## src/rtl/encoder_pkg.sv

```systemverilog
// Shared FSM state type, default widths and the saturation helper
// for the encoder measurement path.
package encoder_pkg;

  typedef enum logic [1:0] {
    ST_IDLE,
    ST_GATE,
    ST_CALC,
    ST_DONE
  } meas_state_t;

  localparam int DEF_GATE_CYCLES = 1000;
  localparam int DEF_RPM_SCALE   = 3;
  localparam int DEF_CNT_W       = 16;
  localparam int DEF_RPM_W       = 11;

  // Products are formed at this width so no scale/count combination can wrap.
  localparam int PROD_W = 64;

  function automatic logic [PROD_W-1:0] sat_clamp(input logic [PROD_W-1:0] value,
                                                  input logic [PROD_W-1:0] limit);
    return (value > limit) ? limit : value;
  endfunction

endpackage

```

## src/rtl/encoder_meas_ctrl_if.sv

```systemverilog
// Software-facing request/result bundle of the encoder measurement controller.
interface encoder_meas_ctrl_if #(
  parameter int CNT_W = encoder_pkg::DEF_CNT_W,
  parameter int RPM_W = encoder_pkg::DEF_RPM_W
);

  logic             start;
  logic             cont;
  logic             busy;
  logic             done;
  logic [CNT_W-1:0] tick_count;
  logic [RPM_W-1:0] rpm;
  logic             ovf;

  modport master (output start, cont, input busy, done, tick_count, rpm, ovf);
  modport slave  (input start, cont, output busy, done, tick_count, rpm, ovf);

endinterface

```

## src/rtl/encoder_tick_sync.sv

```systemverilog
// Two-flop synchroniser for the raw tick pin followed by a registered
// rising-edge detector; free-running regardless of clock enable.
module encoder_tick_sync (
  input  logic clk,
  input  logic rst_n,
  input  logic ticks,
  output logic tick_edge
);

  logic sync_1;
  logic sync_2;
  logic sync_prev;

  // The edge pulse is registered so it lands three clocks after the pin rises.
  always_ff @(posedge clk or negedge rst_n) begin
    if (!rst_n) begin
      sync_1    <= 1'b0;
      sync_2    <= 1'b0;
      sync_prev <= 1'b0;
      tick_edge <= 1'b0;
    end else begin
      sync_1    <= ticks;
      sync_2    <= sync_1;
      sync_prev <= sync_2;
      tick_edge <= sync_2 & ~sync_prev;
    end
  end

endmodule

```

## src/rtl/encoder_meas_ctrl.sv

```systemverilog
// Gated tick counter: counts synchronised tick edges over a fixed window,
// scales the count to RPM with saturation and publishes registered results.
module encoder_meas_ctrl
  import encoder_pkg::*;
#(
  parameter int GATE_CYCLES = DEF_GATE_CYCLES,
  parameter int RPM_SCALE   = DEF_RPM_SCALE,
  parameter int CNT_W       = DEF_CNT_W,
  parameter int RPM_W       = DEF_RPM_W
) (
  input  logic                clk,
  input  logic                rst_n,
  input  logic                ce,
  input  logic                ticks,
  encoder_meas_ctrl_if.slave  bus
);

  localparam int TIMER_W = (GATE_CYCLES > 1) ? $clog2(GATE_CYCLES) : 1;
  localparam logic [TIMER_W-1:0] TIMER_LAST = TIMER_W'(GATE_CYCLES - 1);
  localparam logic [CNT_W-1:0]   CNT_MAX    = '1;
  localparam logic [PROD_W-1:0]  RPM_MAX    = (PROD_W'(1) << RPM_W) - PROD_W'(1);

  meas_state_t        state;
  meas_state_t        state_next;
  logic               arm;
  logic               busy;
  logic               done;
  logic               tick_edge;
  logic [TIMER_W-1:0] gate_timer;
  logic [CNT_W-1:0]   work_count;
  logic               work_ovf;
  logic [PROD_W-1:0]  product;
  logic [RPM_W-1:0]   product_sat;
  logic               rpm_clip;
  logic [CNT_W-1:0]   tick_count_q;
  logic [RPM_W-1:0]   rpm_q;
  logic               ovf_q;

  encoder_tick_sync u_tick_sync (
    .clk       (clk),
    .rst_n     (rst_n),
    .ticks     (ticks),
    .tick_edge (tick_edge)
  );

  always_ff @(posedge clk or negedge rst_n) begin
    if (!rst_n) begin
      state <= ST_IDLE;
    end else if (ce) begin
      state <= state_next;
    end
  end

  // arm marks the cycle that opens a fresh gate, from IDLE or a continuous re-arm.
  always_comb begin
    state_next = state;
    arm        = 1'b0;
    busy       = 1'b0;
    done       = 1'b0;
    case (state)
      ST_IDLE: begin
        if (bus.start || bus.cont) begin
          state_next = ST_GATE;
          arm        = 1'b1;
        end
      end
      ST_GATE: begin
        busy = 1'b1;
        if (gate_timer == TIMER_LAST) begin
          state_next = ST_CALC;
        end
      end
      ST_CALC: begin
        busy       = 1'b1;
        state_next = ST_DONE;
      end
      ST_DONE: begin
        done = 1'b1;
        if (bus.cont) begin
          state_next = ST_GATE;
          arm        = 1'b1;
        end else begin
          state_next = ST_IDLE;
        end
      end
      default: state_next = ST_IDLE;
    endcase
  end

  assign product     = PROD_W'(work_count) * PROD_W'(RPM_SCALE);
  assign rpm_clip    = product > RPM_MAX;
  assign product_sat = RPM_W'(sat_clamp(product, RPM_MAX));

  // Working count sticks at its maximum; later edges only raise the overflow flag.
  always_ff @(posedge clk or negedge rst_n) begin
    if (!rst_n) begin
      gate_timer <= '0;
      work_count <= '0;
      work_ovf   <= 1'b0;
    end else if (ce) begin
      if (arm) begin
        gate_timer <= '0;
        work_count <= '0;
        work_ovf   <= 1'b0;
      end else if (state == ST_GATE) begin
        gate_timer <= gate_timer + TIMER_W'(1);
        if (tick_edge) begin
          if (work_count == CNT_MAX) begin
            work_ovf <= 1'b1;
          end else begin
            work_count <= work_count + CNT_W'(1);
          end
        end
      end
    end
  end

  // Results are captured leaving CALC so they are visible alongside done.
  always_ff @(posedge clk or negedge rst_n) begin
    if (!rst_n) begin
      tick_count_q <= '0;
      rpm_q        <= '0;
      ovf_q        <= 1'b0;
    end else if (ce && (state == ST_CALC)) begin
      tick_count_q <= work_count;
      rpm_q        <= product_sat;
      ovf_q        <= work_ovf | rpm_clip;
    end
  end

  assign bus.busy       = busy;
  assign bus.done       = done;
  assign bus.tick_count = tick_count_q;
  assign bus.rpm        = rpm_q;
  assign bus.ovf        = ovf_q;

endmodule

```

## src/flat_wrapper.sv

```systemverilog
// flat-port wrapper written by rule: the top's interface ports become plain ports
module encoder_meas_ctrl_flat import encoder_pkg::*;
#(
  parameter int GATE_CYCLES = DEF_GATE_CYCLES,
  parameter int RPM_SCALE   = DEF_RPM_SCALE,
  parameter int CNT_W       = DEF_CNT_W,
  parameter int RPM_W       = DEF_RPM_W
)
  (clk, rst_n, ce, ticks, bus_start, bus_cont, bus_busy, bus_done, bus_tick_count, bus_rpm, bus_ovf);
  encoder_meas_ctrl_if #(.CNT_W(CNT_W), .RPM_W(RPM_W)) bus_i ();
  input  logic clk;
  input  logic rst_n;
  input  logic ce;
  input  logic ticks;
  input wire logic [$bits(bus_i.start)-1:0] bus_start;
  input wire logic [$bits(bus_i.cont)-1:0] bus_cont;
  output wire logic [$bits(bus_i.busy)-1:0] bus_busy;
  output wire logic [$bits(bus_i.done)-1:0] bus_done;
  output wire logic [$bits(bus_i.tick_count)-1:0] bus_tick_count;
  output wire logic [$bits(bus_i.rpm)-1:0] bus_rpm;
  output wire logic [$bits(bus_i.ovf)-1:0] bus_ovf;
  assign bus_i.start = bus_start;
  assign bus_i.cont = bus_cont;
  assign bus_busy = bus_i.busy;
  assign bus_done = bus_i.done;
  assign bus_tick_count = bus_i.tick_count;
  assign bus_rpm = bus_i.rpm;
  assign bus_ovf = bus_i.ovf;
  encoder_meas_ctrl #(.GATE_CYCLES(GATE_CYCLES), .RPM_SCALE(RPM_SCALE), .CNT_W(CNT_W), .RPM_W(RPM_W)) u_core (.clk(clk), .rst_n(rst_n), .ce(ce), .ticks(ticks), .bus(bus_i));
endmodule
```

## config.mk

```make
export PLATFORM = asap7
export DESIGN_NAME = encoder_meas_ctrl_flat
export DESIGN_NICKNAME = d
export VERILOG_FILES = /design/src/rtl/encoder_pkg.sv /design/src/rtl/encoder_meas_ctrl_if.sv /design/src/rtl/encoder_tick_sync.sv /design/src/rtl/encoder_meas_ctrl.sv /design/src/flat_wrapper.sv
export SDC_FILE = /design/constraint.sdc
export NUM_CORES = 1
export LEC_CHECK = 0
export CAP_MARGIN = 40
export CORE_MARGIN = 1
export CORE_UTILIZATION = 42
export CORNER = TC
export CTS_CLUSTER_DIAMETER = 10
export CTS_CLUSTER_SIZE = 28
export DETAILED_ROUTE_END_ITERATION = 8
export DONT_BUFFER_PORTS = 1
export PLACE_DENSITY = 0.57
export SETUP_SLACK_MARGIN = 20.0
export SYNTH_ARGS = -nofsm -noshare
export SYNTH_HDL_FRONTEND = slang
export SYNTH_SLANG_ARGS = --single-unit
```

## constraint.sdc

```tcl
# times in ps, capacitances in fF
create_clock -name clk -period 415 [get_ports clk]
set_input_delay 41.5 -clock clk [delete_from_list [all_inputs] [get_ports clk]]
set_output_delay 41.5 -clock clk [all_outputs]
set_load 1 [all_outputs]
```

==> flow_metrics.py, run 1 <==
metrics = {
    "pwr": {
        "power.share.switching_pct": 36.8,
        "switchingPower_uw": 239,
        "power.share.combinational_pct": 40.7,
        "vdd_ir_drop_max_uv": 2350,
        "totalPowerFinal_uw": 648,
        "p_leak_uw": 0.0552,
        "power.density_cell_area_mw_per_mm2": 9590,
        "power_frac_clock_pct": 19.9,
        "cellInternalPower_uw": 410,
        "p_seq_share_pct": 39.4,
    },
    "worst_setup_path": {
        "startpoint_type": "register",
        "crit_path_max_incr_delay_ps": 86,
        "worstPathArrival_ps": 431,
        "end_kind": "register",
        "timing_worst_setup_path_type": "reg2reg",
        "ff2ff_setup_slack_ps": 30,
        "timing.critical_path.slowest_stage_cell": "DFFASRHQNx1",
        "critical_path.top_delay_family": "simple AND/OR/NAND/NOR gates",
        "worstReg2RegStart": "u_core.work_count[1]",
        "r2r.worst_path.cells": 7,
        "critPathMaxFanout": 11,
        "crit_buf_inv": 0,
        "worst_r2r_endpoint": "u_core.work_count[14]",
        "crit_path_frequent_cell": "OR5x1",
        "critical_path_data_required_time_ps": 461,
        "sequence_of_cells_on_the_critical_path": "OR5x1 > OR5x1 > OAI21x1 > AND2x4 > OR5x2 > OR3x1 > AND3x2",
    },
    "floorplan": {
        "die_h_um": 14.0,
        "floorplan.initialDensity_pct": 42.7,
        "core-area_um2": 142,
        "core.rowCount": 44,
        "num_io_pins": 36,
        "chipWidth_um": 14.0,
        "dieArea_um2": 197,
    },
    "timing": {
        "max_slew_margin_pct": 64.9,
        "final_period_minus_worst_setup_slack_ps": 385,
        "worst_hold_margin_ps": 9.43,
        "worst_slew_pin_slew_ps": 112,
        "fin_tns_setup_ps": 0,
        "unrepaired_setup_endpoints_after_global_routing": "false",
        "maxClockFrequency_mhz": 2600,
        "final-setup-viol-count": 0,
        "period_share_pct": 92.7,
        "finalHoldViolations": 0,
        "final.setup_skew_ps": 4.61,
        "drv_slew": 0,
    },
    "grt": {
        "gr-usage-all-layers_pct": 7.36,
        "overflow": 0,
        "vias_in_the_first_global_route": 3837,
        "grt_max_degree": 57,
        "grt_pass1_wl_um": 1850,
    },
    "layout": {
        "num_antenna_cells": 0,
        "share_of_cells_above_drive_strength_1_pct": 32.4,
        "seq_area_um2": 23.1,
        "area_delta_synth_final_pct": 11.2,
        "final_net_count": 525,
        "multi_input_comb_area_um2": 32.0,
        "n_fill_cell": 797,
    },
    "synth": {
        "synthesis.instances": 450,
        "post_synth_num_cell_types": 39,
        "yosys_register_bits": 61,
        "post-synth-top-area-fraction_pct": 38.0,
        "synth_largest_area_cell": "DFFASRHQNx1",
        "synth.top_cells.by_area": "DFFASRHQNx1 38%, NAND2x1 5.9%, OA21x2 5.2%",
        "ys.warnings.count": 1,
        "synth_top_flop_cell": "DFFASRHQNx1",
        "async_reset_ff_share_pct": 100,
        "seq_area_frac_synth_pct": 38.0,
        "postSynthAreaPerCell_um2": 0.135,
        "synthesis.area_um2": 60.8,
    },
    "routing": {
        "route.detailed.wl_per_inst_um": 1.86,
        "first_iter_violations": 124,
        "m4RoutedLength_um": 85,
        "wl_m2_um": 469,
        "route.vias.total": 4111,
        "drt_first_pass_iters": 3,
        "route.m3.wl_um": 559,
        "route.final.wire_length_um": 1140,
        "drt-vias-per-instance": 6.72,
        "detail-route-antenna-nets": 0,
        "drcViolationCount": 0,
    },
    "clock_tree": {
        "tritoncts": "built",
        "clk_tree_root_cell": "BUFx4",
        "htree_num_levels": 3,
        "worstSkewPairLatency_ps": 64,
        "ctsLongestPathBuffers": 2,
        "clkSinkCount": 61,
        "cts-buffers-inserted": 9,
        "worst_setup_hold_path_clk_slew_ps": 24,
    },
    "min_path": {
        "worstHoldEndpoint": "u_core.u_tick_sync.sync_1",
        "hold_path_class": "in2reg",
        "timing.hold.worst.start": "ticks",
        "worst_hold_path.num_cells": 3,
    },
    "flow_run": {
        "max_cap_viols": 0,
    },
    "placed_design": {
        "io_buffers": 0,
        "gp_congestion": 0.517,
        "post-dp-hpwl_um": 828,
    },
    "run_status": {
        "outcome": "finished, final reports clean",
    },
}
[Yosys cell counts (4+ instances only)]
cell and n:
DFFASRHQNx1 61, INVx1 52, NAND2x1 41, OA21x2 31, OR3x1 27, BUFx2 26, AND3x1 22, OR4x1 19
AND2x2 17, AO21x1 17, XNOR2x2 16, OA22x2 15, OR2x2 12, OAI21x1 11, XOR2x2 11, OA211x2 8
BUFx3 7, NOR2x1 7, AOI21x1 6, OR5x1 6, AO32x1 5, OAI22x1 5, AO221x1 4, AOI22x1 4
[power groups by stage]
stage	Combinational, uW	Sequential [uW]	Clock [uW]
2_1_floorplan	246	248	0
3_3_place_gp	248	265	0
3_5_place_dp	249	265	0
4_1_cts	257	260	132
5_1_grt	280	259	138
6_report	264	256	129
[layout make-up]
cell class,count,share of cell area (%)
Multi-Input combinational cell,297,47.3
Sequential cell,61,34.2
Timing Repair Buffer,36,4.79
Tie cell,61,3.95
Tap cell,88,3.80
Inverter,53,3.45
Clock buffer,10,1.66
Clock inverter,6,0.819
[sequential cells by signal, summed over array words and instances, names as in the netlist, 2 cells and up]
register / count
u_core.work_count: 16
u_core.state: 2
u_core.gate_timer: 10
u_core.bus.rpm: 11
u_core.bus.tick_count: 16
[layer usage]
metal  up-vias  share of wire, %  global-route usage, %
M7           -                 0                      0
M3         186                49                   14.5
M2        2281                41                   17.3
M4          25               7.5                   1.91
M6           0                 0                      0
M1        1619                 -                      -
M5           0               2.4                   2.27
[placed cells by master, fill, tap and decap left out, types with 3 or more instances in the layout]
| cell type | count |
|---|---|
| INVx4 | 3 |
| OA211x2 | 8 |
| BUFx4 | 9 |
| BUFx2 | 8 |
| AND2x2 | 17 |
| XOR2x2 | 11 |
| OR3x1 | 27 |
| OA21x2 | 31 |
| OR4x1 | 19 |
| AO32x1 | 5 |
| AO221x1 | 4 |
| NOR2x1 | 7 |
| AOI21x1 | 6 |
| BUFx3 | 25 |
| OA22x2 | 15 |
| TIEHIx1 | 61 |
| INVx1 | 52 |
| DFFASRHQNx1 | 61 |
| NAND2x1 | 41 |
| XNOR2x2 | 16 |
| OAI22x1 | 5 |
| AND3x1 | 22 |
| OR2x2 | 12 |
| AO21x1 | 17 |
| OR5x1 | 6 |
| AOI22x1 | 4 |
| OAI21x1 | 11 |
[metrics by stage]
stage | std cells | util (%) | area (um^2) | setup slack, ps
final | 612 | 47.5 | 67.6 | 30.2
after global routing | 612 | 47.5 | 67.6 | 18.0
after CTS | 607 | 47.1 | 67.1 | 23.1
after detailed placement | 582 | 45.4 | 64.6 | 27.7
after global placement | 582 | 45.4 | 64.6 | 34.2
after floorplan | 510 | - | 63.4 | 59.0
[worst register-to-register path, stage by stage (launching register included)]
cell and delay (ps):
DFFASRHQNx1 86, OR5x1 61, OR5x1 66, OAI21x1 35, AND2x4 34, OR5x2 32
OR3x1 23, AND3x2 30
[kinds of logic (layout without fill, tap and decap cells)]
group                     Yosys count  count (layout)  synth area share (%)
xor gates and xnor gates           28              28                  7.41
AOI/OAI and AO/OA                 112             112                  21.5
and+or+nand+nor                   157             157                  23.7
DFF                                61              61                  38.0
other                               1              61                0.0719
buffers and inverters              91             105                  9.26
[repair_timing]
action | in CTS | in global routing
setup buffers | 0 | 5
endpoints found under the hold margin | 65 | 0
endpoints found under the setup margin | 0 | 13
hold buffers | 9 | 0
[how the worst max path moves through the flow]
stage                                  to  slack, ps                  from  cells past startpoint
CTS                 u_core.work_count[14]         23  u_core.work_count[4]                      7
floorplan           u_core.work_count[10]         59  u_core.work_count[3]                      9
global placement    u_core.work_count[14]         34  u_core.work_count[4]                      7
detailed placement  u_core.work_count[14]         28  u_core.work_count[4]                      7
global route            u_core.bus.rpm[3]         18  u_core.work_count[5]                      7
finish              u_core.work_count[14]         30  u_core.work_count[1]                      7
Note: power is estimated with default switching activity, not from simulation.
==> run 2: changes to the inputs <==
ABC_AREA = 1   (was default)
==> flow_metrics.py, run 2 <==
metrics = {
    "grt": {
        "global_route.peak_usage_layer": "M2",
        "grtUsagem4_pct": 2.21,
        "overflow": 0,
        "grt_max_degree": 62,
        "grt_pass1_wl_um": 1970,
        "vias_in_the_first_global_route": 3949,
        "gr-usage-all-layers_pct": 7.33,
        "use_m2_pct": 17.0,
        "grt_util_m3_pct": 14.3,
    },
    "placed_design": {
        "gp_congestion": 0.535,
        "post-dp-hpwl_um": 919,
        "io_buffers": 0,
    },
    "floorplan": {
        "core-area_um2": 151,
        "num_io_pins": 36,
        "die_h_um": 14.5,
        "chipWidth_um": 14.5,
        "dieArea_um2": 209,
        "core.rowCount": 45,
        "floorplan.initialDensity_pct": 43.2,
    },
    "layout": {
        "share_of_cells_above_drive_strength_1_pct": 21.2,
        "num_antenna_cells": 0,
        "mostFrequentLayoutCells": "92 x INVx1, 61 x DFFASRHQNx1, 61 x TIEHIx1",
        "post-route-util_pct": 47.5,
        "area_delta_synth_final_pct": 9.93,
        "mostFrequentLayoutCell": "INVx1",
        "final_net_count": 590,
    },
    "clock_tree": {
        "postCtsSetupRepairBufs": 0,
        "clk_tree_root_cell": "BUFx4",
        "postCtsHoldBufs": 8,
        "worstSkewPairLatency_ps": 65,
        "htree_num_levels": 3,
        "ctsLongestPathBuffers": 2,
        "clkSinkCount": 61,
        "worst_setup_hold_path_clk_slew_ps": 22,
        "tritoncts": "built",
        "cts-buffers-inserted": 9,
    },
    "timing": {
        "final_period_minus_worst_setup_slack_ps": 379,
        "final.setup_skew_ps": 4.99,
        "maxClockFrequency_mhz": 2640,
        "unrepaired_setup_endpoints_after_global_routing": "false",
        "final-setup-viol-count": 0,
        "max_slew_margin_pct": 70.5,
        "finalHoldViolations": 0,
        "period_share_pct": 91.3,
        "drv_slew": 0,
        "worst_slew_pin_slew_ps": 94.5,
        "fin_tns_setup_ps": 0,
    },
    "pwr": {
        "p_leak_uw": 0.0531,
        "power.density_cell_area_mw_per_mm2": 10300,
        "vdd_ir_drop_max_uv": 2680,
    },
    "synth": {
        "post_synth_num_cell_types": 32,
        "post-synth-top-area-fraction_pct": 35.5,
        "ys.warnings.count": 1,
        "synth.top_cells.by_area": "DFFASRHQNx1 35%, NOR2x1 8.1%, NAND2x1 6.6%",
        "synth_largest_area_cell": "DFFASRHQNx1",
        "yosys_register_bits": 61,
        "synthesis.area_um2": 65.2,
        "synth_common_cells": "92 x INVx1, 61 x DFFASRHQNx1, 60 x NOR2x1",
        "most_repeated_cell_in_the_gate_level_netlist_after_synthesis": "INVx1",
        "synthesis.instances": 516,
        "async_reset_ff_share_pct": 100,
        "synth_top_flop_cell": "DFFASRHQNx1",
        "seq_area_frac_synth_pct": 35.5,
        "postSynthAreaPerCell_um2": 0.126,
    },
    "worst_setup_path": {
        "worstPathArrival_ps": 425,
        "end_kind": "register",
        "startpoint_type": "register",
        "critical_path_data_required_time_ps": 462,
        "timing_worst_setup_path_type": "reg2reg",
        "critPathMaxFanout": 16,
    },
    "flow_run": {
        "max_cap_viols": 0,
    },
    "routing": {
        "detail-route-antenna-nets": 0,
        "first_iter_violations": 112,
        "drcViolationCount": 0,
        "drt-vias-per-instance": 6.15,
        "drt_first_pass_iters": 2,
        "route.vias.total": 4173,
        "route.final.wire_length_um": 1170,
        "route.detailed.wl_per_inst_um": 1.72,
    },
    "min_path": {
        "hold_path_class": "in2reg",
    },
    "run_status": {
        "outcome": "finished, final reports clean",
    },
}
-- run 2: cell types whose count changed after synthesis, moves of 15 or more --
cell / previous run / this run
NOR2x1: 7 / 60
INVx1: 52 / 92
AOI21x1: 6 / 34
OR3x1: 27 / 2
OAI21x1: 11 / 35
AO21x1: 17 / 38
BUFx2: 26 / 6
OR4x1: 19 / 0
OA22x2: 15 / 0
-- run 2: stage by stage --
stage	total power [uW]	hold slack, ps	instances	setup slack (ps)	cell area (um^2)
6_report	741	9.52	679	36.2	71.6
5_1_grt	778	3.57	679	22.1	71.6
4_1_cts	749	7.49	679	38.4	71.6
3_5_place_dp	610	22.0	655	42.3	69.2
3_3_place_gp	609	21.9	655	48.1	69.2
2_1_floorplan	581	20.3	576	70.1	67.8
-- run 2: worst paths after layout --
check	slack, ps	depth (start not counted)	start	to
hold / removal	10	3	ticks	u_core.u_tick_sync.sync_1
max in group asynchronous	343	4	rst_n	u_core.bus.tick_count[15]
hold reg to reg	47	1	u_core.u_tick_sync.sync_1	u_core.u_tick_sync.sync_2
setup / recovery	36	11	u_core.work_count[2]	u_core.work_count[7]
min in group asynchronous	14	3	rst_n	u_core.bus.rpm[9]
setup reg to reg	36	11	u_core.work_count[2]	u_core.work_count[7]
-- run 2: cell families after synthesis --
kind of cell,count (synthesis),share of synthesized area (%)
AO/OA/AOI/OAI,136,22.0
XOR/XNOR,24,5.91
buffers and inverters,118,9.93
flip-flops,61,35.5
other,1,0.0671
AND/OR/NAND/NOR,176,26.6
-- run 2: per-layer routing --
layer,vias to the layer above,wire (um)
M1,1686,-
M2,2301,487
M3,154,576
M4,32,69
M5,0,32
M6,0,0
M7,-,0
-- run 2: power by group --
group          switching [uW]  internal, uW
Sequential               46.0           225
Combinational             195           142
Clock                    69.0          64.3
-- run 2: layout make-up --
cell class,instances,area (um^2)
Fill cell,838,79.3
Sequential cell,61,23.1
Timing Repair Buffer,16,1.50
Clock buffer,12,1.37
Inverter,99,4.46
Tap cell,90,2.62
Clock inverter,4,0.365
Multi-Input combinational cell,336,35.5
Tie cell,61,2.67
-- run 2: critical path: stages, from the launching register on --
cell and delay [ps]:
DFFASRHQNx1 87, NOR2x2 24, NAND2x2 18, NOR2x2 16
NAND2x2 18, NOR2x2 17, AND2x4 26, NAND3x1 16
OAI21x1 41, INVx4 32, NAND2x1 26, AND3x2 31
==> run 3: changes to the inputs <==
GPL_TIMING_DRIVEN = 0   (was default)
clock period = 425 ps   (was 415 ps; I/O delays follow)
==> flow_metrics.py, run 3 (same netlist as run 2, synthesis figures left out) <==
metrics = {
    "pwr": {
        "totalPowerFinal_uw": 749,
        "p_leak_uw": 0.0560,
        "vdd_ir_drop_max_uv": 2500,
        "power.density_cell_area_mw_per_mm2": 10200,
    },
    "timing": {
        "final-setup-viol-count": 0,
        "final.setup_skew_ps": 3.71,
        "max_slew_margin_pct": 71.8,
        "period_share_pct": 88.6,
        "drv_slew": 0,
        "worst_hold_margin_ps": 9.49,
        "finalHoldViolations": 0,
        "fin_tns_setup_ps": 0,
        "worst_slew_pin_slew_ps": 90.2,
        "maxClockFrequency_mhz": 2650,
        "unrepaired_setup_endpoints_after_global_routing": "false",
        "final_period_minus_worst_setup_slack_ps": 377,
    },
    "routing": {
        "route.final.wire_length_um": 1240,
        "detail-route-antenna-nets": 0,
        "drt-vias-per-instance": 6.26,
        "route.detailed.wl_per_inst_um": 1.80,
        "route.vias.total": 4314,
        "first_iter_violations": 83,
        "drcViolationCount": 0,
        "drt_first_pass_iters": 3,
    },
    "worst_setup_path": {
        "critical_path_data_required_time_ps": 471,
        "sequence_of_cells_on_the_critical_path": "INVx1 > NAND2x2 > NOR2x2 > NAND2x2 > NOR2x2 > AND2x4 > NAND3x1 > OAI21x1 > INVx4 > BUFx12f > AOI21x1 > AOI21x1",
        "startpoint_type": "register",
        "end_kind": "register",
        "crit_path_max_incr_delay_ps": 80,
        "crit_buf_inv": 3,
        "worstPathArrival_ps": 423,
        "critPathMaxFanout": 10,
        "critical_path.top_delay_family": "simple AND/OR/NAND/NOR gates",
        "timing_worst_setup_path_type": "reg2reg",
        "timing.critical_path.slowest_stage_cell": "DFFASRHQNx1",
    },
    "clock_tree": {
        "tritoncts": "built",
        "cts-buffers-inserted": 9,
        "htree_num_levels": 3,
        "ctsLongestPathBuffers": 2,
        "worst_setup_hold_path_clk_slew_ps": 24,
        "worstSkewPairLatency_ps": 64,
        "postCtsSetupRepairBufs": 0,
        "clk_tree_root_cell": "BUFx4",
        "clkSinkCount": 61,
    },
    "floorplan": {
        "die_h_um": 14.5,
        "core-area_um2": 151,
        "chipWidth_um": 14.5,
        "floorplan.initialDensity_pct": 43.2,
        "num_io_pins": 36,
        "core.rowCount": 45,
        "dieArea_um2": 209,
    },
    "grt": {
        "overflow": 0,
        "grtUsagem4_pct": 2.02,
        "gr-usage-all-layers_pct": 7.59,
        "grt_pass1_wl_um": 2000,
        "grt_max_degree": 62,
        "use_m2_pct": 17.6,
        "vias_in_the_first_global_route": 4061,
        "grt_util_m3_pct": 15.1,
        "global_route.peak_usage_layer": "M2",
    },
    "layout": {
        "mostFrequentLayoutCell": "INVx1",
        "n_fill_cell": 845,
        "post-route-util_pct": 48.5,
        "multi_input_comb_area_um2": 35.5,
        "final_net_count": 600,
        "seq_area_um2": 23.1,
        "share_of_cells_above_drive_strength_1_pct": 22.5,
        "num_antenna_cells": 0,
        "mostFrequentLayoutCells": "92 x INVx1, 61 x DFFASRHQNx1, 61 x TIEHIx1",
        "area_delta_synth_final_pct": 12.3,
        "final_cell_count_no_fill": 689,
    },
    "flow_run": {
        "max_cap_viols": 0,
    },
    "placed_design": {
        "placed_cells": 666,
        "post-dp-hpwl_um": 943,
        "gp_congestion": 0.529,
        "io_buffers": 0,
    },
    "run_status": {
        "outcome": "finished, final reports clean",
    },
    "min_path": {
        "hold_path_class": "in2reg",
    },
}
==> run 3: metrics by stage <==
step	area [um^2]	setup WS (ps)
floorplan	67.8	80.1
global placement	70.4	47.7
detailed placement	70.4	45.3
CTS	73.1	46.5
global route	73.2	31.3
finish	73.2	48.3
==> run 3: timing repair <==
action                                  in CTS  in global routing
hold endpoints to repair                    65                  3
hold buffers                                 6                  1
endpoints found under the setup margin       0                  0
==> run 3: cell type report <==
class	instances	share of cell area, %
Clock inverter	4	0.857
Sequential cell	61	31.6
Tie cell	61	3.65
Inverter	99	6.10
Timing Repair Buffer	7	0.837
Tap cell	90	3.59
Multi-Input combinational cell	336	48.5
Buffer	19	2.75
Clock buffer	12	2.09
==> run 3: worst min-delay path, cell delays in order <==
cell	delay, ps
BUFx2	15
BUFx2	17
BUFx2	17
==> run 3: where the power goes <==
| group | switching (uW) | internal, uW |
|---|---|---|
| Clock | 73.1 | 73.3 |
| Combinational | 200 | 145 |
| Sequential | 38.5 | 220 |
==> run 3: routing by layer <==
metal	wire length, um	share of wire [%]
M6	0	0
M2	523	42
M3	621	50
M4	63	5.1
M7	0	0
M5	31	2.5
==> run 3: path summary, 6_finish.rpt <==
check / startpoint / to / slack (ps) / cells after the start
max: u_core.work_count[0] / u_core.work_count[14] / 48 / 12
min: ticks / u_core.u_tick_sync.sync_1 / 9 / 3
max reg2reg: u_core.work_count[0] / u_core.work_count[14] / 48 / 12
min reg2reg: u_core.u_tick_sync.sync_1 / u_core.u_tick_sync.sync_2 / 48 / 1
max in group asynchronous: rst_n / u_core.state[1] / 377 / 3
min in group asynchronous: rst_n / u_core.bus.rpm[10] / 15 / 3
